Note: the PDK is modified. The flow below ran on IHP SG13G2 with a modified .lib file, in which the cells' delays, pin capacitances and power were randomly rescaled. The results are therefore not those of the original IHP SG13G2. The other PDK files (.lef, .gds, wire RC) are unchanged.

## config.mk

```make
export PLATFORM = ihp-sg13g2
export DESIGN_NAME = fp_issue_sequencer
export DESIGN_NICKNAME = d
export VERILOG_FILES = /design/src/rtl/fp_issue_sequencer.sv
export SDC_FILE = /design/constraint.sdc
export NUM_CORES = 1
export LEC_CHECK = 0
export ABC_AREA = 1
export BUFFER_PORTS_ARGS = -buffer_cell sg13g2_buf_2
export CORE_MARGIN = 20
export CORE_UTILIZATION = 49
export DETAILED_ROUTE_END_ITERATION = 8
export GPL_TIMING_DRIVEN = 0
export LIB_FILES = /design/modified/sg13g2_stdcell_typ_1p20V_25C.lib
export MAX_ROUTING_LAYER = Metal4
export PLACE_DENSITY = 0.8
export SETUP_SLACK_MARGIN = 0.3
export SKIP_CTS_REPAIR_TIMING = 1
export SYNTH_ARGS = -nofsm -noshare
export SYNTH_HDL_FRONTEND = slang
export SYNTH_SLANG_ARGS = --single-unit
```

## constraint.sdc

```tcl
create_clock -name clk -period 2.1 [get_ports clk]
set_input_delay 0.21 -clock clk [delete_from_list [all_inputs] [get_ports clk]]
set_output_delay 0.21 -clock clk [all_outputs]
set_load 0.005 [all_outputs]
```

## src/rtl/fp_issue_sequencer.sv

```systemverilog
// rtl/fp_issue_sequencer.sv - COP1 add/sub/mul issue sequencer for a shared multi-cycle FP unit
module fp_issue_sequencer #(
    parameter int ADD_LAT = 3,
    parameter int MUL_LAT = 4
) (
    input  logic        clk,
    input  logic        rst,
    input  logic        flush,
    input  logic        issue_valid,
    output logic        issue_ready,
    input  logic [1:0]  issue_op,
    input  logic [4:0]  issue_fd,
    input  logic [4:0]  issue_fs,
    input  logic [4:0]  issue_ft,
    output logic        unit_start,
    output logic [1:0]  unit_op,
    output logic [4:0]  unit_fs,
    output logic [4:0]  unit_ft,
    input  logic [31:0] unit_result,
    output logic        wb_en,
    output logic [4:0]  wb_addr,
    output logic [31:0] wb_data,
    output logic        busy,
    output logic        illegal_op
);

    typedef enum logic [1:0] {IDLE, EXEC, WB} state_t;

    localparam logic [3:0] ADD_CNT = 4'(ADD_LAT);
    localparam logic [3:0] MUL_CNT = 4'(MUL_LAT);

    state_t      state_q;
    logic [3:0]  cnt_q;
    logic [1:0]  op_q;
    logic [4:0]  fs_q, ft_q, fd_q;
    logic [31:0] wb_data_q;
    logic        start_q, illegal_q;
    logic        hz, ready_raw, accept;

    assign hz = (issue_fs == fd_q) || (issue_ft == fd_q);

    always_comb begin
        ready_raw = 1'b0;
        case (state_q)
            IDLE:    ready_raw = 1'b1;
            WB:      ready_raw = !hz;
            default: ready_raw = 1'b0;
        endcase
    end

    assign issue_ready = ready_raw && !rst && !flush;
    assign accept      = issue_valid && issue_ready;

    always_ff @(posedge clk or posedge rst) begin
        if (rst) begin
            state_q   <= IDLE;
            cnt_q     <= 4'd0;
            op_q      <= 2'd0;
            fs_q      <= 5'd0;
            ft_q      <= 5'd0;
            fd_q      <= 5'd0;
            wb_data_q <= 32'd0;
            start_q   <= 1'b0;
            illegal_q <= 1'b0;
        end else begin
            start_q   <= 1'b0;
            illegal_q <= 1'b0;
            case (state_q)
                IDLE, WB: begin
                    if (accept && issue_op == 2'b11) begin
                        illegal_q <= 1'b1;
                        state_q   <= IDLE;
                    end else if (accept) begin
                        op_q    <= issue_op;
                        fs_q    <= issue_fs;
                        ft_q    <= issue_ft;
                        fd_q    <= issue_fd;
                        cnt_q   <= (issue_op == 2'b10) ? MUL_CNT : ADD_CNT;
                        start_q <= 1'b1;
                        state_q <= EXEC;
                    end else begin
                        state_q <= IDLE;
                    end
                end
                EXEC: begin
                    // A flushed op drops its result; the unit is simply not listened to.
                    if (flush) begin
                        state_q <= IDLE;
                    end else begin
                        cnt_q <= cnt_q - 4'd1;
                        if (cnt_q == 4'd1) begin
                            wb_data_q <= unit_result;
                            state_q   <= WB;
                        end
                    end
                end
                default: state_q <= IDLE;
            endcase
        end
    end

    assign unit_start = start_q;
    assign unit_op    = op_q;
    assign unit_fs    = fs_q;
    assign unit_ft    = ft_q;
    assign wb_en      = (state_q == WB) && !flush;
    assign wb_addr    = fd_q;
    assign wb_data    = wb_data_q;
    assign busy       = (state_q != IDLE);
    assign illegal_op = illegal_q;

endmodule

```

## ihp-sg13g2_excerpts/config.mk

```make
# From ihp-sg13g2/config.mk (excerpt)
# The design's config.mk overrides what is set with ?=.
export DONT_USE_CELLS += \
sg13g2_lgcp_1 \
sg13g2_sighold \
sg13g2_slgcp_1 \
sg13g2_dfrbp_2
export CORE_MARGIN ?= 17.5
export PLACE_DENSITY ?= 0.65
export MIN_ROUTING_LAYER    ?= Metal2
export MAX_ROUTING_LAYER    ?= Metal5
```

## ihp-sg13g2_excerpts/tech.lef

```lef
# From ihp-sg13g2/lef/sg13g2_tech.lef (excerpt)
LAYER Metal1
  TYPE ROUTING ;
  DIRECTION HORIZONTAL ;
  PITCH 0.42 ;
  WIDTH 0.16 ;
END Metal1
LAYER Metal2
  TYPE ROUTING ;
  DIRECTION VERTICAL ;
  PITCH 0.48 ;
  WIDTH 0.20 ;
END Metal2
LAYER Metal3
  TYPE ROUTING ;
  DIRECTION HORIZONTAL ;
  PITCH 0.42 ;
  WIDTH 0.20 ;
END Metal3
LAYER Metal4
  TYPE ROUTING ;
  DIRECTION VERTICAL ;
  PITCH 0.48 ;
  WIDTH 0.20 ;
END Metal4
LAYER Metal5
  TYPE ROUTING ;
  DIRECTION HORIZONTAL ;
  PITCH 0.42 ;
  WIDTH 0.20 ;
END Metal5
# From ihp-sg13g2/lef/sg13g2_stdcell.lef (excerpt)
SITE CoreSite
  CLASS CORE ;
  SIZE 0.48 BY 3.78 ;
END CoreSite
```

## ihp-sg13g2_excerpts/setRC.tcl

```tcl
# From ihp-sg13g2/setRC.tcl (excerpt)
# Resistance in kohm and capacitance in pF, per um of wire. Final timing uses extracted values instead.
set_layer_rc -layer Metal2 -resistance 2.53519E-03 -capacitance 1.69121E-04
set_layer_rc -layer Metal3 -resistance 1.54329E-03 -capacitance 1.82832E-04
set_layer_rc -layer Metal4 -resistance 6.31424E-04 -capacitance 1.66454E-04
set_layer_rc -layer Metal5 -resistance 6.84051E-04 -capacitance 8.57431E-05
set_wire_rc -signal -resistance 2.07259E-03 -capacitance 1.73072E-04
set_wire_rc -clock -resistance 2.48603E-03 -capacitance 1.44812E-04
```

## ihp-sg13g2_excerpts/modified/cells.lib

```liberty
/* Modified .lib (not the original IHP SG13G2 values) */
/* An excerpt, not the whole library; the values are the modified ones that the flow read. It holds,
   for a selection of cell families, the type with the most instances after synthesis of the first
   run. Some cells of the worst setup path after synthesis of the first run are included. Some of
   that path's arcs have their delay table, with only the index points near the path's slews and
   loads. Of an arc's conditions, only those that set its delay on the path are kept. Further tables
   are examples, with their first few index points only. Other cells, attributes and tables are
   omitted. */
/* /design/modified/sg13g2_stdcell_typ_1p20V_25C.lib (modified) */
library (sg13g2_stdcell_typ_1p20V_25C) {
  delay_model : table_lookup;
  capacitive_load_unit (1,pf);
  leakage_power_unit : "1pW";
  time_unit : "1ns";
  voltage_unit : "1V";
  input_threshold_pct_fall : 50;
  input_threshold_pct_rise : 50;
  nom_voltage : 1.2;
  output_threshold_pct_fall : 50;
  output_threshold_pct_rise : 50;
  slew_lower_threshold_pct_fall : 20;
  slew_lower_threshold_pct_rise : 20;
  slew_upper_threshold_pct_fall : 80;
  slew_upper_threshold_pct_rise : 80;
  power_lut_template (POWER_7x7ds1) {
    variable_1 : input_transition_time;
    variable_2 : total_output_net_capacitance;
  }
  lu_table_template (TIMING_DELAY_7x7ds1) {
    variable_1 : input_net_transition;
    variable_2 : total_output_net_capacitance;
  }
  power_lut_template (passive_POWER_7x1ds1) {
    variable_1 : input_transition_time;
  }
  cell (sg13g2_a21oi_2) {
    area : 14.5152;
    cell_leakage_power : 240.393;
    pin (Y) {
      direction : "output";
      function : "!((A1*A2)+B1)";
      timing () {
        related_pin : "B1";
        timing_sense : negative_unate;
        timing_type : combinational;
        when : "(A1 * !A2)";
        cell_rise (TIMING_DELAY_7x7ds1) {
          index_1 ("0.174, 0.3294");
          index_2 ("0.001, 0.0468");
          values ( \
            "0.0819806, 0.248798", \
            "0.102743, 0.308947" \
          );
        }
      }
    }
    pin (A1) {
      direction : "input";
      capacitance : 0.00598743;
    }
    pin (A2) {
      direction : "input";
      capacitance : 0.00626269;
    }
    pin (B1) {
      direction : "input";
      capacitance : 0.00580931;
    }
  }
  cell (sg13g2_and2_1) {
    area : 9.072;
    cell_leakage_power : 121.097;
    pin (X) {
      direction : "output";
      function : "(A*B)";
      timing () {
        related_pin : "A";
        timing_sense : positive_unate;
        timing_type : combinational;
        cell_rise (TIMING_DELAY_7x7ds1) {
          index_1 ("0.0186, 0.0966");
          index_2 ("0.001, 0.0234");
          values ( \
            "0.105413, 0.21478", \
            "0.156595, 0.26751" \
          );
        }
      }
    }
    pin (A) {
      direction : "input";
      capacitance : 0.00300022;
    }
    pin (B) {
      direction : "input";
      capacitance : 0.00299262;
    }
  }
  cell (sg13g2_buf_4) {
    area : 14.5152;
    cell_leakage_power : 300.245;
    pin (X) {
      direction : "output";
      function : "A";
    }
    pin (A) {
      direction : "input";
      capacitance : 0.00459067;
    }
  }
  cell (sg13g2_buf_8) {
    area : 23.5872;
    pin (X) {
      direction : "output";
      function : "A";
      timing () {
        related_pin : "A";
        timing_sense : positive_unate;
        timing_type : combinational;
        cell_fall (TIMING_DELAY_7x7ds1) {
          index_1 ("0.0186, 0.0966");
          index_2 ("0.001, 0.1872");
          values ( \
            "0.0750186, 0.153015", \
            "0.119236, 0.198672" \
          );
        }
      }
    }
    pin (A) {
      direction : "input";
      capacitance : 0.0106216;
    }
  }
  cell (sg13g2_dfrbpq_1) {
    area : 48.9888;
    cell_leakage_power : 377.782;
    pin (Q) {
      direction : "output";
      function : "IQ";
      timing () {
        related_pin : "CLK";
        timing_sense : non_unate;
        timing_type : rising_edge;
        cell_rise (TIMING_DELAY_7x7ds1) {
          index_1 ("0.0186, 0.0966");
          index_2 ("0.001, 0.0234, 0.039");
          values ( \
            "0.135991, 0.192754, 0.230439", \
            "0.168678, 0.225941, 0.263727" \
          );
        }
      }
    }
    pin (CLK) {
      direction : "input";
      capacitance : 0.00276968;
      internal_power () {
        rise_power (passive_POWER_7x1ds1) {
          index_1 ("0.0186, 0.0966");
          values ( \
            "0.00994212, 0.00959445" \
          );
        }
      }
    }
    pin (D) {
      direction : "input";
      capacitance : 0.00141962;
    }
    pin (RESET_B) {
      direction : "input";
      capacitance : 0.00508666;
    }
    ff (IQ,IQN) {
      clear : "RESET_B'";
      clocked_on : "CLK";
      next_state : "D";
    }
  }
  cell (sg13g2_inv_1) {
    area : 5.4432;
    cell_leakage_power : 46.6224;
    pin (Y) {
      direction : "output";
      function : "!(A)";
      timing () {
        related_pin : "A";
        timing_sense : negative_unate;
        timing_type : combinational;
        cell_rise (TIMING_DELAY_7x7ds1) {
          index_1 ("0.0186, 0.0966, 0.174");
          index_2 ("0.108, 0.18, 0.3");
          values ( \
            "0.309338, 0.502628, 0.824007", \
            "0.352545, 0.546642, 0.867385", \
            "0.393679, 0.586771, 0.908521" \
          );
        }
      }
    }
    pin (A) {
      direction : "input";
      capacitance : 0.00352696;
    }
  }
  cell (sg13g2_mux2_1) {
    area : 18.144;
    cell_leakage_power : 133.023;
    pin (X) {
      direction : "output";
      function : "(!S*A0)+(S*A1)";
      timing () {
        related_pin : "A0";
        timing_sense : positive_unate;
        timing_type : combinational;
        cell_rise (TIMING_DELAY_7x7ds1) {
          index_1 ("0.0186, 0.0966, 0.174");
          index_2 ("0.001, 0.0234, 0.039");
          values ( \
            "0.0832059, 0.157582, 0.204333", \
            "0.120608, 0.195335, 0.242187", \
            "0.14606, 0.221728, 0.26873" \
          );
        }
      }
      internal_power () {
        related_pin : "S";
        rise_power (POWER_7x7ds1) {
          index_1 ("0.0186, 0.0966, 0.174");
          index_2 ("0.001, 0.0234");
          values ( \
            "0.0121629, 0.0126729", \
            "0.0120405, 0.0125246", \
            "0.0119987, 0.0123879" \
          );
        }
      }
    }
    pin (A0) {
      direction : "input";
      capacitance : 0.00364252;
    }
    pin (A1) {
      direction : "input";
      capacitance : 0.00377884;
    }
    pin (S) {
      direction : "input";
      capacitance : 0.00661591;
    }
  }
  cell (sg13g2_nand2_1) {
    area : 7.2576;
    cell_leakage_power : 54.4346;
    pin (Y) {
      direction : "output";
      function : "!(A*B)";
      internal_power () {
        related_pin : "B";
        rise_power (POWER_7x7ds1) {
          index_1 ("0.0186, 0.0966, 0.174");
          index_2 ("0.001, 0.0234, 0.039");
          values ( \
            "0.00159206, 0.00171248, 0.00169234", \
            "0.00146756, 0.00160138, 0.00160562", \
            "0.00156251, 0.00155105, 0.00158133" \
          );
        }
      }
    }
    pin (A) {
      direction : "input";
      capacitance : 0.00308795;
    }
    pin (B) {
      direction : "input";
      capacitance : 0.00318659;
    }
  }
  cell (sg13g2_nand2b_1) {
    area : 9.072;
    pin (Y) {
      direction : "output";
      function : "!(!A_N*B)";
      timing () {
        related_pin : "B";
        timing_sense : negative_unate;
        timing_type : combinational;
        cell_fall (TIMING_DELAY_7x7ds1) {
          index_1 ("0.6408, 1.263, 2.5074");
          index_2 ("0.001, 0.0234");
          values ( \
            "0.141461, 0.391817", \
            "0.183367, 0.532413", \
            "0.245035, 0.724735" \
          );
        }
      }
    }
    pin (A_N) {
      direction : "input";
      capacitance : 0.00239913;
    }
    pin (B) {
      direction : "input";
      capacitance : 0.00323715;
    }
  }
  cell (sg13g2_nor2_1) {
    area : 7.2576;
    cell_leakage_power : 57.2172;
    pin (Y) {
      direction : "output";
      function : "!(A+B)";
      timing () {
        related_pin : "A";
        timing_sense : negative_unate;
        timing_type : combinational;
        cell_rise (TIMING_DELAY_7x7ds1) {
          index_1 ("0.0186, 0.0966, 0.174");
          index_2 ("0.001, 0.0234, 0.039");
          values ( \
            "0.0461427, 0.190209, 0.288966", \
            "0.0721717, 0.224444, 0.323533", \
            "0.0863148, 0.254316, 0.354669" \
          );
        }
      }
    }
    pin (A) {
      direction : "input";
      capacitance : 0.00410492;
    }
    pin (B) {
      direction : "input";
      capacitance : 0.00394073;
    }
  }
  cell (sg13g2_o21ai_1) {
    area : 9.072;
    cell_leakage_power : 117.775;
    pin (Y) {
      direction : "output";
      function : "!((A1+A2)*B1)";
      timing () {
        related_pin : "A1";
        timing_sense : negative_unate;
        timing_type : combinational;
        cell_rise (TIMING_DELAY_7x7ds1) {
          index_1 ("0.0186, 0.0966");
          index_2 ("0.001, 0.0234, 0.039");
          values ( \
            "0.0648363, 0.216918, 0.321054", \
            "0.0924879, 0.248351, 0.352762" \
          );
        }
      }
    }
    pin (A1) {
      direction : "input";
      capacitance : 0.00441673;
    }
    pin (A2) {
      direction : "input";
      capacitance : 0.00437619;
    }
    pin (B1) {
      direction : "input";
      capacitance : 0.00420462;
    }
  }
  cell (sg13g2_xor2_1) {
    area : 14.5152;
    cell_leakage_power : 116.435;
    pin (X) {
      direction : "output";
      function : "(A^B)";
      timing () {
        related_pin : "A";
        timing_sense : non_unate;
        timing_type : combinational;
        cell_rise (TIMING_DELAY_7x7ds1) {
          index_1 ("0.0186, 0.0966, 0.174");
          index_2 ("0.001, 0.0234");
          values ( \
            "0.0669479, 0.21736", \
            "0.0995671, 0.255094", \
            "0.119529, 0.286858" \
          );
        }
      }
    }
    pin (A) {
      direction : "input";
      capacitance : 0.00586018;
    }
    pin (B) {
      direction : "input";
      capacitance : 0.00523832;
    }
  }
}
```

The following results are with the modified .lib, not the original.
## Word level (Yosys, flattened, before mapping)

Index checks and enable logic that the tools add are counted.

| storage, ports and cells | value |
|---|---|
| bits in registers | 57 |
| latch bits | 0 |
| RAM bits | 0 |
| memory bits (read-only) | 0 |
| bits of input ports | 53 |
| output and inout bits | 54 |
| logic and storage cells | 55 |
| memories | 0 |

| cells by class | value |
|---|---|
| $add $sub $neg | 1 |
| $mul | 0 |
| divide/modulo/power cells | 0 |
| magnitude comparators | 0 |
| equality and inequality tests | 11 |
| shifts and indexed selects | 0 |
| multiplexer cells | 16 |
| bitwise gates (word level) | 2 |
| reductions and logical operators | 16 |

Operator list:

| operator | count |
|---|---|
| 4-bit 2-to-1 mux | 3 |
| 5-bit == test | 2 |
| 4-bit case mux with 2 select lines | 1 |
| 1-bit 2-to-1 mux | 7 |
| 2-bit == test, second input constant | 3 |
| 2-bit != test, second input constant | 3 |
| 3-bit AND reduction | 2 |
| 1-bit logical AND | 5 |
| 4-bit by 1-bit == test with 1-bit output, second input constant | 1 |
| 2-bit 2-to-1 mux | 2 |
| 2-bit case mux with 2 select lines | 1 |
| 4-bit AND reduction | 1 |
| 2-bit nonzero test | 2 |
| 4-bit by 1-bit subtractor with 4-bit output, second input constant | 1 |
| 1-bit logical NOT | 3 |
| 3-bit 2-to-1 mux | 1 |
| 3-bit != test, second input constant | 1 |
| 2-bit by 1-bit == test with 1-bit output, second input constant | 1 |
| 2-bit logical NOT | 1 |
| 1-bit inverter | 2 |
| 1-bit case mux with 2 select lines | 1 |
| 2-bit OR reduction | 1 |
| 1-bit logical OR | 1 |

## Depth between registers and ports, before layout

Gate-level depths: netlist of the first run.

| logic depth | value |
|---|---|
| word-level depth | 10 |
| gate-level depth with buffers | 11 |
| gate-level depth less buffers | 10 |

## Worst setup path before layout of the first run

No wires, ideal clock.

| timing | value |
|---|---|
| path kind | input to register |
| start point | input port rst |
| end point | register cnt_q[0] |
| library setup time | 106 ps |
| data arrival time | 1,853 ps |
| required time | 1,994 ps |
| setup slack | 141 ps |
| stages | 8 |
| path buffers | 2 |
| path through | inv_1 -> nand2b_1 -> a21oi_2 -> nand3_1 -> buf_4 -> buf_8 -> nand3_1 -> nand2_1 |

| between the ends | value |
|---|---|
| longest elaborated chain between the ends | 7 |
| elaborated cells between the ends (all ways) | 8 |
| those cells by class | eq/ne: 2; reduce/logical: 6 |

RTL lines:

| what | line | source |
|---|---|---|
| start, declared | 7 | `input logic rst,` |
| 1-bit logical NOT (no source line) (*) | -- |  |
| 1-bit logical AND (*) (2 in series) | 51 | `assign issue_ready = ready_raw && !rst && !flush;` |
| named net issue_ready | 10 | `output logic issue_ready,` |
| 1-bit logical AND (*) | 52 | `assign accept = issue_valid && issue_ready;` |
| 1-bit logical AND | 70 | `if (accept && issue_op == 2'b11) begin` |
| 2-bit != test (no source line) | -- |  |
| 4-bit AND reduction (no source line) (*) | -- |  |
| end signal, assigned | 78 | `cnt_q <= (issue_op == 2'b10) ? MUL_CNT : ADD_CNT;` |
| end signal, assigned | 90 | `cnt_q <= cnt_q - 4'd1;` |
| end, declared | 33 | `logic [3:0] cnt_q;` |

Mark *: on every way through the listed nets, which the timed path passes. The rest lies on a longest branch.
A chain may end at the register's enable or synchronous reset.

## Worst setup path after layout of the first run

| timing | value |
|---|---|
| start point | register fd_q[0], in the netlist wb_addr[0] |
| end point | register fd_q[4], in the netlist wb_addr[4] |

| between the ends | value |
|---|---|
| longest elaborated chain between the ends | 10 |
| elaborated cells between the ends (all ways) | 11 |
| those cells by class | eq/ne: 2; mux: 1; bitwise: 1; reduce/logical: 7 |

RTL lines:

| what | line | source |
|---|---|---|
| start, declared | 35 | `logic [4:0] fs_q, ft_q, fd_q;` |
| start signal, assigned | 77 | `fd_q <= issue_fd;` |
| 5-bit == test | 40 | `assign hz = (issue_fs == fd_q) \|\| (issue_ft == fd_q);` |
| 1-bit logical OR (*) | 40 |  |
| 1-bit logical NOT (*) | 46 | `WB: ready_raw = !hz;` |
| 1-bit case mux with 2 select lines (*) | 44 | `case (state_q)` |
| 1-bit logical AND (*) (2 in series) | 51 |  |
| 1-bit logical AND (*) | 52 |  |
| 1-bit logical AND | 70 |  |
| 1-bit inverter (no source line) | -- |  |
| 3-bit AND reduction (no source line) (*) | -- |  |

Every way passes the cells marked *; elsewhere a longest branch is shown, timed or not.

## The excerpt's cells in the synthesized netlist of the first run

Instances and area:

| library cell | count | area of all instances (µm²) |
|---|---|---|
| dfrbpq_1 | 57 | 2,792.4 |
| mux2_1 | 32 | 580.6 |
| nand2_1 | 29 | 210.5 |
| inv_1 | 24 | 130.6 |
| o21ai_1 | 19 | 172.4 |
| nor2_1 | 8 | 58.1 |
| xor2_1 | 6 | 87.1 |
| buf_4 | 5 | 72.6 |
| buf_8 | 4 | 94.3 |
| a21oi_2 | 2 | 29.0 |
| nand2b_1 | 2 | 18.1 |
| and2_1 | 1 | 9.1 |
| types not in the excerpt (9) | 23 | 255.8 |
| all cells | 212 | 4,510.6 |

## Cell delays on the worst setup path before layout of the first run

No wires, ideal clock.

| start of the path | value |
|---|---|
| path kind | input to register |
| input arrival | 0.2100 ns |

Arcs:

| library cell | pins | edges | slew at the input (ns) | load capacitance (pF) | arc delay (ns) | output arrival (ns) |
|---|---|---|---|---|---|---|
| inv_1 | A->Y | fall->rise | 0.0000 | 0.2939 | 0.7972 | 1.0072 |
| nand2b_1 | B->Y | rise->fall | 1.1514 | 0.0057 | 0.2448 | 1.2521 |
| a21oi_2 | B1->Y | fall->rise | 0.2002 | 0.0112 | 0.1243 | 1.3764 |
| nand3_1 | A->Y | rise->fall | 0.1003 | 0.0044 | 0.1103 | 1.4867 |
| buf_4 | A->X | fall->fall | 0.0881 | 0.0477 | 0.1530 | 1.6397 |
| buf_8 | A->X | fall->fall | 0.0617 | 0.0304 | 0.1119 | 1.7516 |
| nand3_1 | A->Y | fall->rise | 0.0337 | 0.0033 | 0.0442 | 1.7958 |
| nand2_1 | B->Y | rise->fall | 0.0544 | 0.0014 | 0.0574 | 1.8533 |

| at the end point | value |
|---|---|
| data arrival time | 1.8533 ns |
| required time | 1.9944 ns |
| setup slack | 0.1411 ns |

The following results are with the modified .lib, not the original.
==> results of run 1 <==
## logic make-up after synthesis
logic type | synth area share (%)
flops | 61.9
simple gates | 9.65
buf+inv | 6.60
mux | 12.9
compound gates | 5.43
xor+xnor | 3.54
## where the power goes
group | internal, W | switching (W) | total [W]
combinational | 0.000617 | 0.000305 | 0.000921
clock | 0.000843 | 0.000343 | 0.00119
sequential | 0.00182 | 0.000179 | 0.00200
## layout by cell type, fill, tap and decap left out
cell / instances
a21oi_1: 2
buf_1: 23
nor3_1: 2
buf_8: 20
dfrbpq_1: 57
nor2_1: 8
buf_4: 6
nor4_1: 1
dlygate4sd3_1: 51
inv_1: 23
xor2_1: 6
buf_2: 106
o21ai_1: 19
a21oi_2: 2
nor2_2: 1
nand2_1: 29
nand3_1: 6
xnor2_1: 5
nand2_2: 3
nor2b_2: 1
nand2b_1: 2
mux2_1: 32
inv_2: 1
and2_1: 1
a21o_1: 2
## metrics by stage
step	hold WS [ns]	setup WS (ns)	power, W
finish	0.147	0.456	0.00410
detailed placement	0.270	0.170	0.00285
global route	0.137	0.292	0.00427
CTS	-0.0547	0.458	0.00404
global placement	0.265	0.287	0.00281
floorplan	0.260	0.615	0.00234
## worst min path at each step
stage                start          end  cells after the start
3_5_place_dp    unit_op[0]   unit_op[0]                      2
5_1_grt                rst  wb_data[21]                      3
6_report               rst  wb_data[18]                      3
2_1_floorplan   unit_fs[0]   unit_fs[0]                      2
4_1_cts        issue_fd[1]   wb_addr[1]                      3
3_3_place_gp    unit_op[0]   unit_op[0]                      2
## per-layer routing
layer / part of all wire [%] / wire length, um
Metal5: 0 / 0
Metal4: 1.6 / 176
Metal2: 63 / 6730
Metal3: 36 / 3830
## layout make-up
type | count | area [um^2]
sequential | 57 | 2790
timing repair buffer | 173 | 1910
fill | 318 | 1800
multi-input combinational | 122 | 1420
clock buffer | 24 | 443
buffer | 9 | 167
inverter | 24 | 132
## state kept, by name, indices dropped and copies added, names as in the netlist
register	cells
cnt_q	4
wb_addr	5
illegal_op	1
state_q	2
unit_fs	5
wb_data	32
unit_start	1
unit_op	2
unit_ft	5
## tightest hold or removal path: cells and delay by family
family / cells / cell delay (ns)
buffers and inverters: 3 / 0.26
==> flow_metrics.env, run 1 <==
export IMPL_status="complete, but fails checks"
export IMPL_violations="max-fanout violations"
export IMPL_h_tree_depth=4
export IMPL_core_um2=8670
export IMPL_finalMaxSlewViolations=0
export IMPL_antenna_found_initial=0
export IMPL_reg2reg_depth=11
export IMPL_yosys_top_cells_area="dfrbpq_1 (62%), mux2_1 (13%), nand2_1 (4.7%), o21ai_1 (3.8%), inv_1 (2.9%)"
export IMPL_initial_core_util_pct=52.1
export IMPL_numCtsBuffers=17
export IMPL_maxCapViolations=0
export IMPL_grt_setup_unrepaired="no"
export IMPL_grt_max_degree=17
export IMPL_grt_remaining_overflow=0
export IMPL_crit_required_ns=2.42
export IMPL_fp_row_count=24
export IMPL_ys_flop_type="dfrbpq_1"
export IMPL_grt_usage_pct=10.2
export IMPL_grt_pass1_wl_mm=14.0
export IMPL_detail_route_wl_per_cell_um=26.2
export IMPL_vias_per_cell=5.17
export IMPL_drive_gt1_share_pct=34.2
export IMPL_dr_pass1_iters=4
export IMPL_crit_family="simple AND/OR/NAND/NOR gates"
export IMPL_numPortBuffers=106
export IMPL_synth_common_cells="dfrbpq_1 (57), mux2_1 (32), nand2_1 (29)"
export IMPL_placed_cell_area_um2=5590
export IMPL_finish_utilization_pct=79.2
export IMPL_timing_final_crit_share_pct=78.3
export IMPL_yosysSeqAreaShare_pct=61.9
export IMPL_setup_viol=0
export IMPL_first_iter_violations=111
export IMPL_die_width_um=136
export IMPL_cp_num_cells=11
export IMPL_crit_start="wb_addr[0]"
export IMPL_end_kind="register"
export IMPL_grt_use_metal3_pct=10.4
export IMPL_grt_busiest_layer="Metal2"
export IMPL_arrival_ns=1.97
export IMPL_setup_tns_ns=0
export IMPL_crit_path_max_incr_delay_ns=0.24
export IMPL_hp_class="input port to async pin"
export IMPL_hold_viol=0
export IMPL_io_pins=107
export IMPL_n_tap_cell=0
export IMPL_slew_headroom_pct=87.2
export IMPL_ys_types=21
export IMPL_drc_errors=0
export IMPL_tightestPinTransition_ns=0.321
export IMPL_critical_path_cell_chain="xor2_1 -> nor2_1 -> nand3_1 -> nand2_2 -> a21oi_2 -> nand3_1 -> buf_4 -> buf_8 -> buf_1 -> nand2_1 -> o21ai_1"
export IMPL_crit_buf_inv=3
export IMPL_die_h_um=136
export IMPL_ys_warn_count=1
export IMPL_syn_cell_area_um2=4510
export IMPL_layout_cells_non_filler=409
export IMPL_hpwlAfterDp_mm=7.76
export IMPL_path_class="register to register"
export IMPL_cp_max_fo=8
export IMPL_vdd_drop_max_v=0.00645
export IMPL_diodes=0
export IMPL_clk_pin_slew_ns=0.04
export IMPL_synthCells=212
export IMPL_r2r_start="wb_addr[0]"
export IMPL_crit_top_cell="nand3_1"
export IMPL_yosysTopAreaCell="dfrbpq_1"
export IMPL_synth_seq_cells=57
export IMPL_cts_sinks=57
export IMPL_leakage_nw=144
export IMPL_r2r_setup_slack_ns=0.46
export IMPL_metal4_usage_pct=0
export IMPL_stdcell_area_um2=6870
export IMPL_finClkSkew_ns=0.00561
export IMPL_cts_root_buf="buf_4"
export IMPL_r2r_end="wb_addr[4]"
export IMPL_drt_wl_total_mm=10.7
export IMPL_clk_latency_ns=0.44
export IMPL_gp_congestion=0.698
export IMPL_place_inst=334
export IMPL_cts_tree="done"
export IMPL_drv_fanout=1
export IMPL_route_vias_total=2115
export IMPL_grt_use_metal2_pct=20.3
export IMPL_crit_path_start_kind="register"
export IMPL_dieArea_um2=18500
export IMPL_fin_crit_ns=1.64
export IMPL_yosysTopAreaCellShare_pct=61.9
export IMPL_ant_nets=0
export IMPL_timing_fmax_mhz=608
export IMPL_endpoint="wb_addr[4]"
export IMPL_crit_slowest_cell="buf_1"
export IMPL_yosysMostFrequentCell="dfrbpq_1"
export IMPL_area_delta_synth_final_pct=52.2
export IMPL_power_density_nw_per_um2=597
export IMPL_grt_pass1_vias=2043
export IMPL_clk_path_buf_depth=2
export IMPL_syn_nets=265
export IMPL_syn_avg_cell_area_um2=21.3
export IMPL_nets=457
Power figures use the tool's default switching activity.
==> inputs of run 2 (changes only) <==
clock period = 1.57 ns   (was 2.1 ns; I/O delays follow)
The following results are with the modified .lib, not the original.
==> run 2 against run 1 <==
  * The run ends with max-fanout violations, negative setup slack unresolved
  * Core utilization rose by 4.2 points
  * Clock power rose by 34%
  * Sequential share of layout area fell by 1.9 points
  * Sequential power increased by 35%
  * Largest cell class unchanged
  * Largest power group unchanged
  * Highest routed layer unchanged
==> flow_metrics.env, run 2 (synthesis results as in run 1) <==
export IMPL_status="complete, but fails checks"
export IMPL_violations="max-fanout violations, negative setup slack"
export IMPL_nets=467
export IMPL_grt_remaining_overflow=0
export IMPL_hold_viol=0
export IMPL_finalWorstSetupSlack_ns=-0.0379
export IMPL_fillers=290
export IMPL_die_width_um=136
export IMPL_leakage_nw=135
export IMPL_gp_congestion=0.689
export IMPL_cp_max_fo=5
export IMPL_maxCapViolations=0
export IMPL_io_pins=107
export IMPL_vdd_drop_max_v=0.00881
export IMPL_min_delay_start="flush"
export IMPL_n_tap_cell=0
export IMPL_h_tree_depth=4
export IMPL_crit_family="simple AND/OR/NAND/NOR gates"
export IMPL_numPortBuffers=106
export IMPL_core_um2=8670
export IMPL_crit_path_start_kind="register"
export IMPL_cts_root_buf="buf_4"
export IMPL_wl_metal2_mm=7.61
export IMPL_diodes=0
export IMPL_crit_slowest_cell="nand3_1"
export IMPL_grt_setup_unrepaired="yes"
export IMPL_fp_row_count=24
export IMPL_antenna_found_initial=0
export IMPL_vias_per_cell=5.36
export IMPL_timing_final_crit_share_pct=102
export IMPL_end_kind="register"
export IMPL_finalMaxSlewViolations=0
export IMPL_mostFrequentLayoutCells="buf_2 (106), dfrbpq_1 (51), dlygate4sd3_1 (50)"
export IMPL_finClkSkew_ns=0.00623
export IMPL_mostFrequentLayoutCell="buf_2"
export IMPL_power_density_nw_per_um2=775
export IMPL_cts_tree="done"
export IMPL_metal4_length_um=465
export IMPL_drive_gt1_share_pct=41.1
export IMPL_crit_required_ns=1.90
export IMPL_timing_fmax_mhz=622
export IMPL_setup_tns_ns=-0.0830
export IMPL_hp_class="input port to register"
export IMPL_r2r_setup_slack_ns=-0.04
export IMPL_cp_num_cells=11
export IMPL_tightestPinTransition_ns=0.283
export IMPL_numCtsBuffers=17
export IMPL_grt_pass1_vias=2086
export IMPL_ant_nets=0
export IMPL_area_delta_synth_final_pct=60.3
export IMPL_crit_top_cell="nand2_2"
export IMPL_endpoint="cnt_q[0]"
export IMPL_dieArea_um2=18500
export IMPL_cts_sinks=57
export IMPL_fin_crit_ns=1.61
export IMPL_drt_wl_total_mm=12.3
export IMPL_drc_errors=0
export IMPL_hpwlAfterDp_mm=8.12
export IMPL_r2r_start="wb_addr[4]"
export IMPL_crit_path_max_incr_delay_ns=0.21
export IMPL_route_vias_total=2244
export IMPL_crit_start="wb_addr[4]"
export IMPL_die_h_um=136
export IMPL_wl_metal3_mm=4.20
export IMPL_r2r_end="cnt_q[0]"
export IMPL_drv_fanout=1
export IMPL_clk_latency_ns=0.44
export IMPL_finish_utilization_pct=83.4
export IMPL_grt_max_degree=17
export IMPL_first_iter_violations=136
export IMPL_detail_route_wl_per_cell_um=29.3
export IMPL_crit_buf_inv=2
export IMPL_arrival_ns=1.94
export IMPL_clk_pin_slew_ns=0.04
export IMPL_clk_path_buf_depth=2
export IMPL_setup_viol=4
export IMPL_reg2reg_depth=11
export IMPL_largest_register_ffs=32
export IMPL_initial_core_util_pct=52.1
export IMPL_grt_usage_pct=10.7
export IMPL_critical_path_cell_chain="xor2_1 -> nor2_1 -> nand3_1 -> nand2_2 -> a21oi_2 -> nand3_1 -> buf_4 -> buf_1 -> nand2_2 -> nand2_2 -> nand2_1"
export IMPL_grt_pass1_wl_mm=14.9
export IMPL_dr_pass1_iters=4
export IMPL_path_class="register to register"
export IMPL_slew_headroom_pct=88.7
[run 2: routing by layer]
layer / vias to the layer above / GRT usage [%] / share of wire (%)
Metal1: 1150 / - / -
Metal2: 1029 / 22.1 / 62
Metal3: 65 / 10.2 / 34
Metal4: 0 / 0 / 3.8
Metal5: - / - / 0
[run 2: worst register-to-register path: stages, from the launching register on]
cell and delay (ns):
dfrbpq_2 0.18, xor2_1 0.13, nor2_1 0.14, nand3_1 0.21
nand2_2 0.10, a21oi_2 0.09, nand3_1 0.08, buf_4 0.17
buf_1 0.12, nand2_2 0.12, nand2_2 0.07, nand2_1 0.09
[run 2: cell type report]
class / count / area [um^2] / share of cell area [%]
flip-flops and latches: 57 / 2800 / 38.8
repair buffers: 183 / 2180 / 30.1
multi-input cells: 122 / 1490 / 20.6
inverters: 24 / 143 / 1.98
clock buffers: 24 / 443 / 6.12
plain buffers: 9 / 176 / 2.43
[run 2: worst min-delay path by stage]
stage          cells after the start    endpoint  slack, ns
6_report                           5  illegal_op       0.08
5_1_grt                            5  illegal_op       0.07
4_1_cts                            3  wb_addr[3]      -0.11
3_5_place_dp                       2  unit_ft[1]       0.27
3_3_place_gp                       2  unit_ft[1]       0.26
2_1_floorplan                      2  illegal_op       0.25
[run 2: where the power goes]
group | total [W] | internal [W] | switching [W]
combinational | 0.00132 | 0.000876 | 0.000445
clock | 0.00159 | 0.00113 | 0.000463
sequential | 0.00270 | 0.00244 | 0.000258
[run 2: metrics by stage]
| stage | setup WS (ns) | power, W | instances | area [um^2] | hold WS [ns] |
|---|---|---|---|---|---|
| floorplan | 0.382 | 0.00312 | 212 | 4520 | 0.252 |
| global placement | 0.130 | 0.00376 | 318 | 5480 | 0.265 |
| detailed placement | -0.237 | 0.00383 | 335 | 5600 | 0.269 |
| CTS | -0.0687 | 0.00541 | 359 | 6040 | -0.105 |
| global route | -0.175 | 0.00582 | 419 | 7230 | 0.0715 |
| finish | -0.0379 | 0.00561 | 419 | 7230 | 0.0790 |
==> inputs of run 3 (changes only) <==
==> constraint.sdc (replaced) <==
create_clock -name clk -period 1.57 [get_ports clk]
set_input_delay 0.0785 -clock clk [delete_from_list [all_inputs] [get_ports clk]]
set_output_delay 0.0785 -clock clk [all_outputs]
set_load 0.005 [all_outputs]
The following results are with the modified .lib, not the original.
==> run 3 against run 2 <==
  * Critical path depth did not move
  * Cell count rose by 0.72%
  * The run still ends with max-fanout violations, negative setup slack unresolved
  * Combinational power barely moved
  * Count of clock-buffer cells in the layout did not move
  * Core utilization rose by 0.063 points
  * Die area did not move
  * Global-route usage did not move
  * Power rose by 0.11%
  * First-iteration DRC count rose by 49%
  * Non-clock buffer count rose by 3
  * Via count rose by 5.2%
  * Largest cell class unchanged
  * Critical endpoint unchanged
  * Clock power barely moved
==> flow_metrics.env, run 3 (synthesis results as in run 1) <==
export IMPL_whs_ns=0.0563
export IMPL_diodes=0
export IMPL_finalWorstSetupSlack_ns=-0.109
export IMPL_setup_viol=16
export IMPL_grt_remaining_overflow=0
export IMPL_crit_path_start_kind="register"
export IMPL_initial_core_util_pct=52.1
export IMPL_antenna_found_initial=0
export IMPL_vias_per_cell=5.59
export IMPL_area_delta_synth_final_pct=60.4
export IMPL_hpwlAfterDp_mm=8.12
export IMPL_mostFrequentLayoutCell="buf_2"
export IMPL_layout_cells_non_filler=422
export IMPL_timing_final_crit_share_pct=107
export IMPL_cts_root_buf="buf_4"
export IMPL_dieArea_um2=18500
export IMPL_crit_required_ns=1.90
export IMPL_timing_fmax_mhz=596
export IMPL_slew_headroom_pct=88.4
export IMPL_cp_max_fo=8
export IMPL_drc_errors=0
export IMPL_dr_pass1_iters=4
export IMPL_mostFrequentLayoutCells="buf_2 (106), dlygate4sd3_1 (53), dfrbpq_1 (51)"
export IMPL_first_iter_violations=202
export IMPL_hp_class="input port to register"
export IMPL_grt_max_degree=17
export IMPL_largest_register_ffs=32
export IMPL_finClkSkew_ns=0.00839
export IMPL_end_kind="register"
export IMPL_cts_sinks=57
export IMPL_die_h_um=136
export IMPL_vdd_drop_max_v=0.00793
export IMPL_gp_congestion=0.689
export IMPL_grt_setup_unrepaired="yes"
export IMPL_grt_pass1_vias=2086
export IMPL_register_area_um2=2800
export IMPL_route_vias_total=2360
export IMPL_cts_tree="done"
export IMPL_io_pins=107
export IMPL_violations="max-fanout violations, negative setup slack"
export IMPL_leakage_nw=133
export IMPL_drive_gt1_share_pct=40.5
export IMPL_hold_viol=0
export IMPL_maxCapViolations=0
export IMPL_status="complete, but fails checks"
export IMPL_grt_pass1_wl_mm=14.9
export IMPL_clk_pin_slew_ns=0.04
export IMPL_place_inst=335
export IMPL_fillers=299
export IMPL_n_tap_cell=0
export IMPL_numCtsBuffers=17
export IMPL_place_ws_ns=-0.159
export IMPL_core_um2=8670
export IMPL_arrival_ns=2.01
export IMPL_ant_nets=0
export IMPL_h_tree_depth=4
export IMPL_fin_crit_ns=1.68
export IMPL_tightestPinTransition_ns=0.290
export IMPL_power_density_nw_per_um2=776
export IMPL_die_width_um=136
export IMPL_detail_route_wl_per_cell_um=29.8
export IMPL_power_total_w=0.00561
export IMPL_numPortBuffers=106
export IMPL_nets=470
export IMPL_fp_row_count=24
export IMPL_multi_input_area_um2=1490
export IMPL_drv_fanout=1
export IMPL_path_class="register to register"
export IMPL_clk_latency_ns=0.43
export IMPL_drt_wl_total_mm=12.6
export IMPL_finalMaxSlewViolations=0
export IMPL_clk_path_buf_depth=2
export IMPL_grt_usage_pct=10.7
[run 3: changes by cell type in the layout (fill, tap and decap cells not counted), sizes merged]
cell / change
dlygate4sd3: +3
[run 3: path summary, 6_finish.rpt]
path / from / slack [ns] / depth (start not counted) / to
hold reg to reg: unit_fs[1] / 0.27 / 2 / unit_fs[1]
max in group asynchronous: rst / 0.43 / 6 / wb_data[10]
setup / recovery: wb_addr[0] / -0.11 / 11 / cnt_q[0]
setup reg to reg: wb_addr[0] / -0.11 / 11 / cnt_q[0]
min in group asynchronous: rst / 0.30 / 4 / wb_addr[2]
hold / removal: issue_op[1] / 0.06 / 5 / cnt_q[1]
[run 3: final cells by class]
cell class	count	area share, %
Buffer	9	2.31
Clock buffer	24	6.12
Inverter	24	1.93
Multi-Input combinational cell	122	20.5
Sequential cell	57	38.7
Timing Repair Buffer	186	30.4
[run 3: routing by layer]
layer | track usage, % | routed length [um]
Metal5 | - | 0
Metal4 | 0 | 534
Metal3 | 10.2 | 4270
Metal2 | 22.1 | 7760
[run 3: critical path, cell delays in order, from the launching register on]
cell	delay (ns)
dfrbpq_2	0.19
xor2_1	0.14
nor2_1	0.15
nand3_1	0.23
nand2_2	0.10
a21oi_2	0.08
nand3_1	0.08
buf_4	0.18
buf_8	0.13
buf_16	0.09
nand3_1	0.11
nand2_1	0.09
[run 3: through the flow]
step | utilization [%] | cell area [um^2] | setup TNS (ns)
final | 83.5 | 7240 | -0.543
after global routing | 83.5 | 7240 | -2.10
after CTS | 69.7 | 6040 | -0.485
after detailed placement | 64.6 | 5600 | -2.68
after global placement | 63.2 | 5480 | 0
after floorplan | - | 4520 | 0
[run 3: where the power goes]
group | internal (W) | switching (W)
combinational | 0.000877 | 0.000451
sequential | 0.00244 | 0.000262
clock | 0.00113 | 0.000460
total | 0.00444 | 0.00117
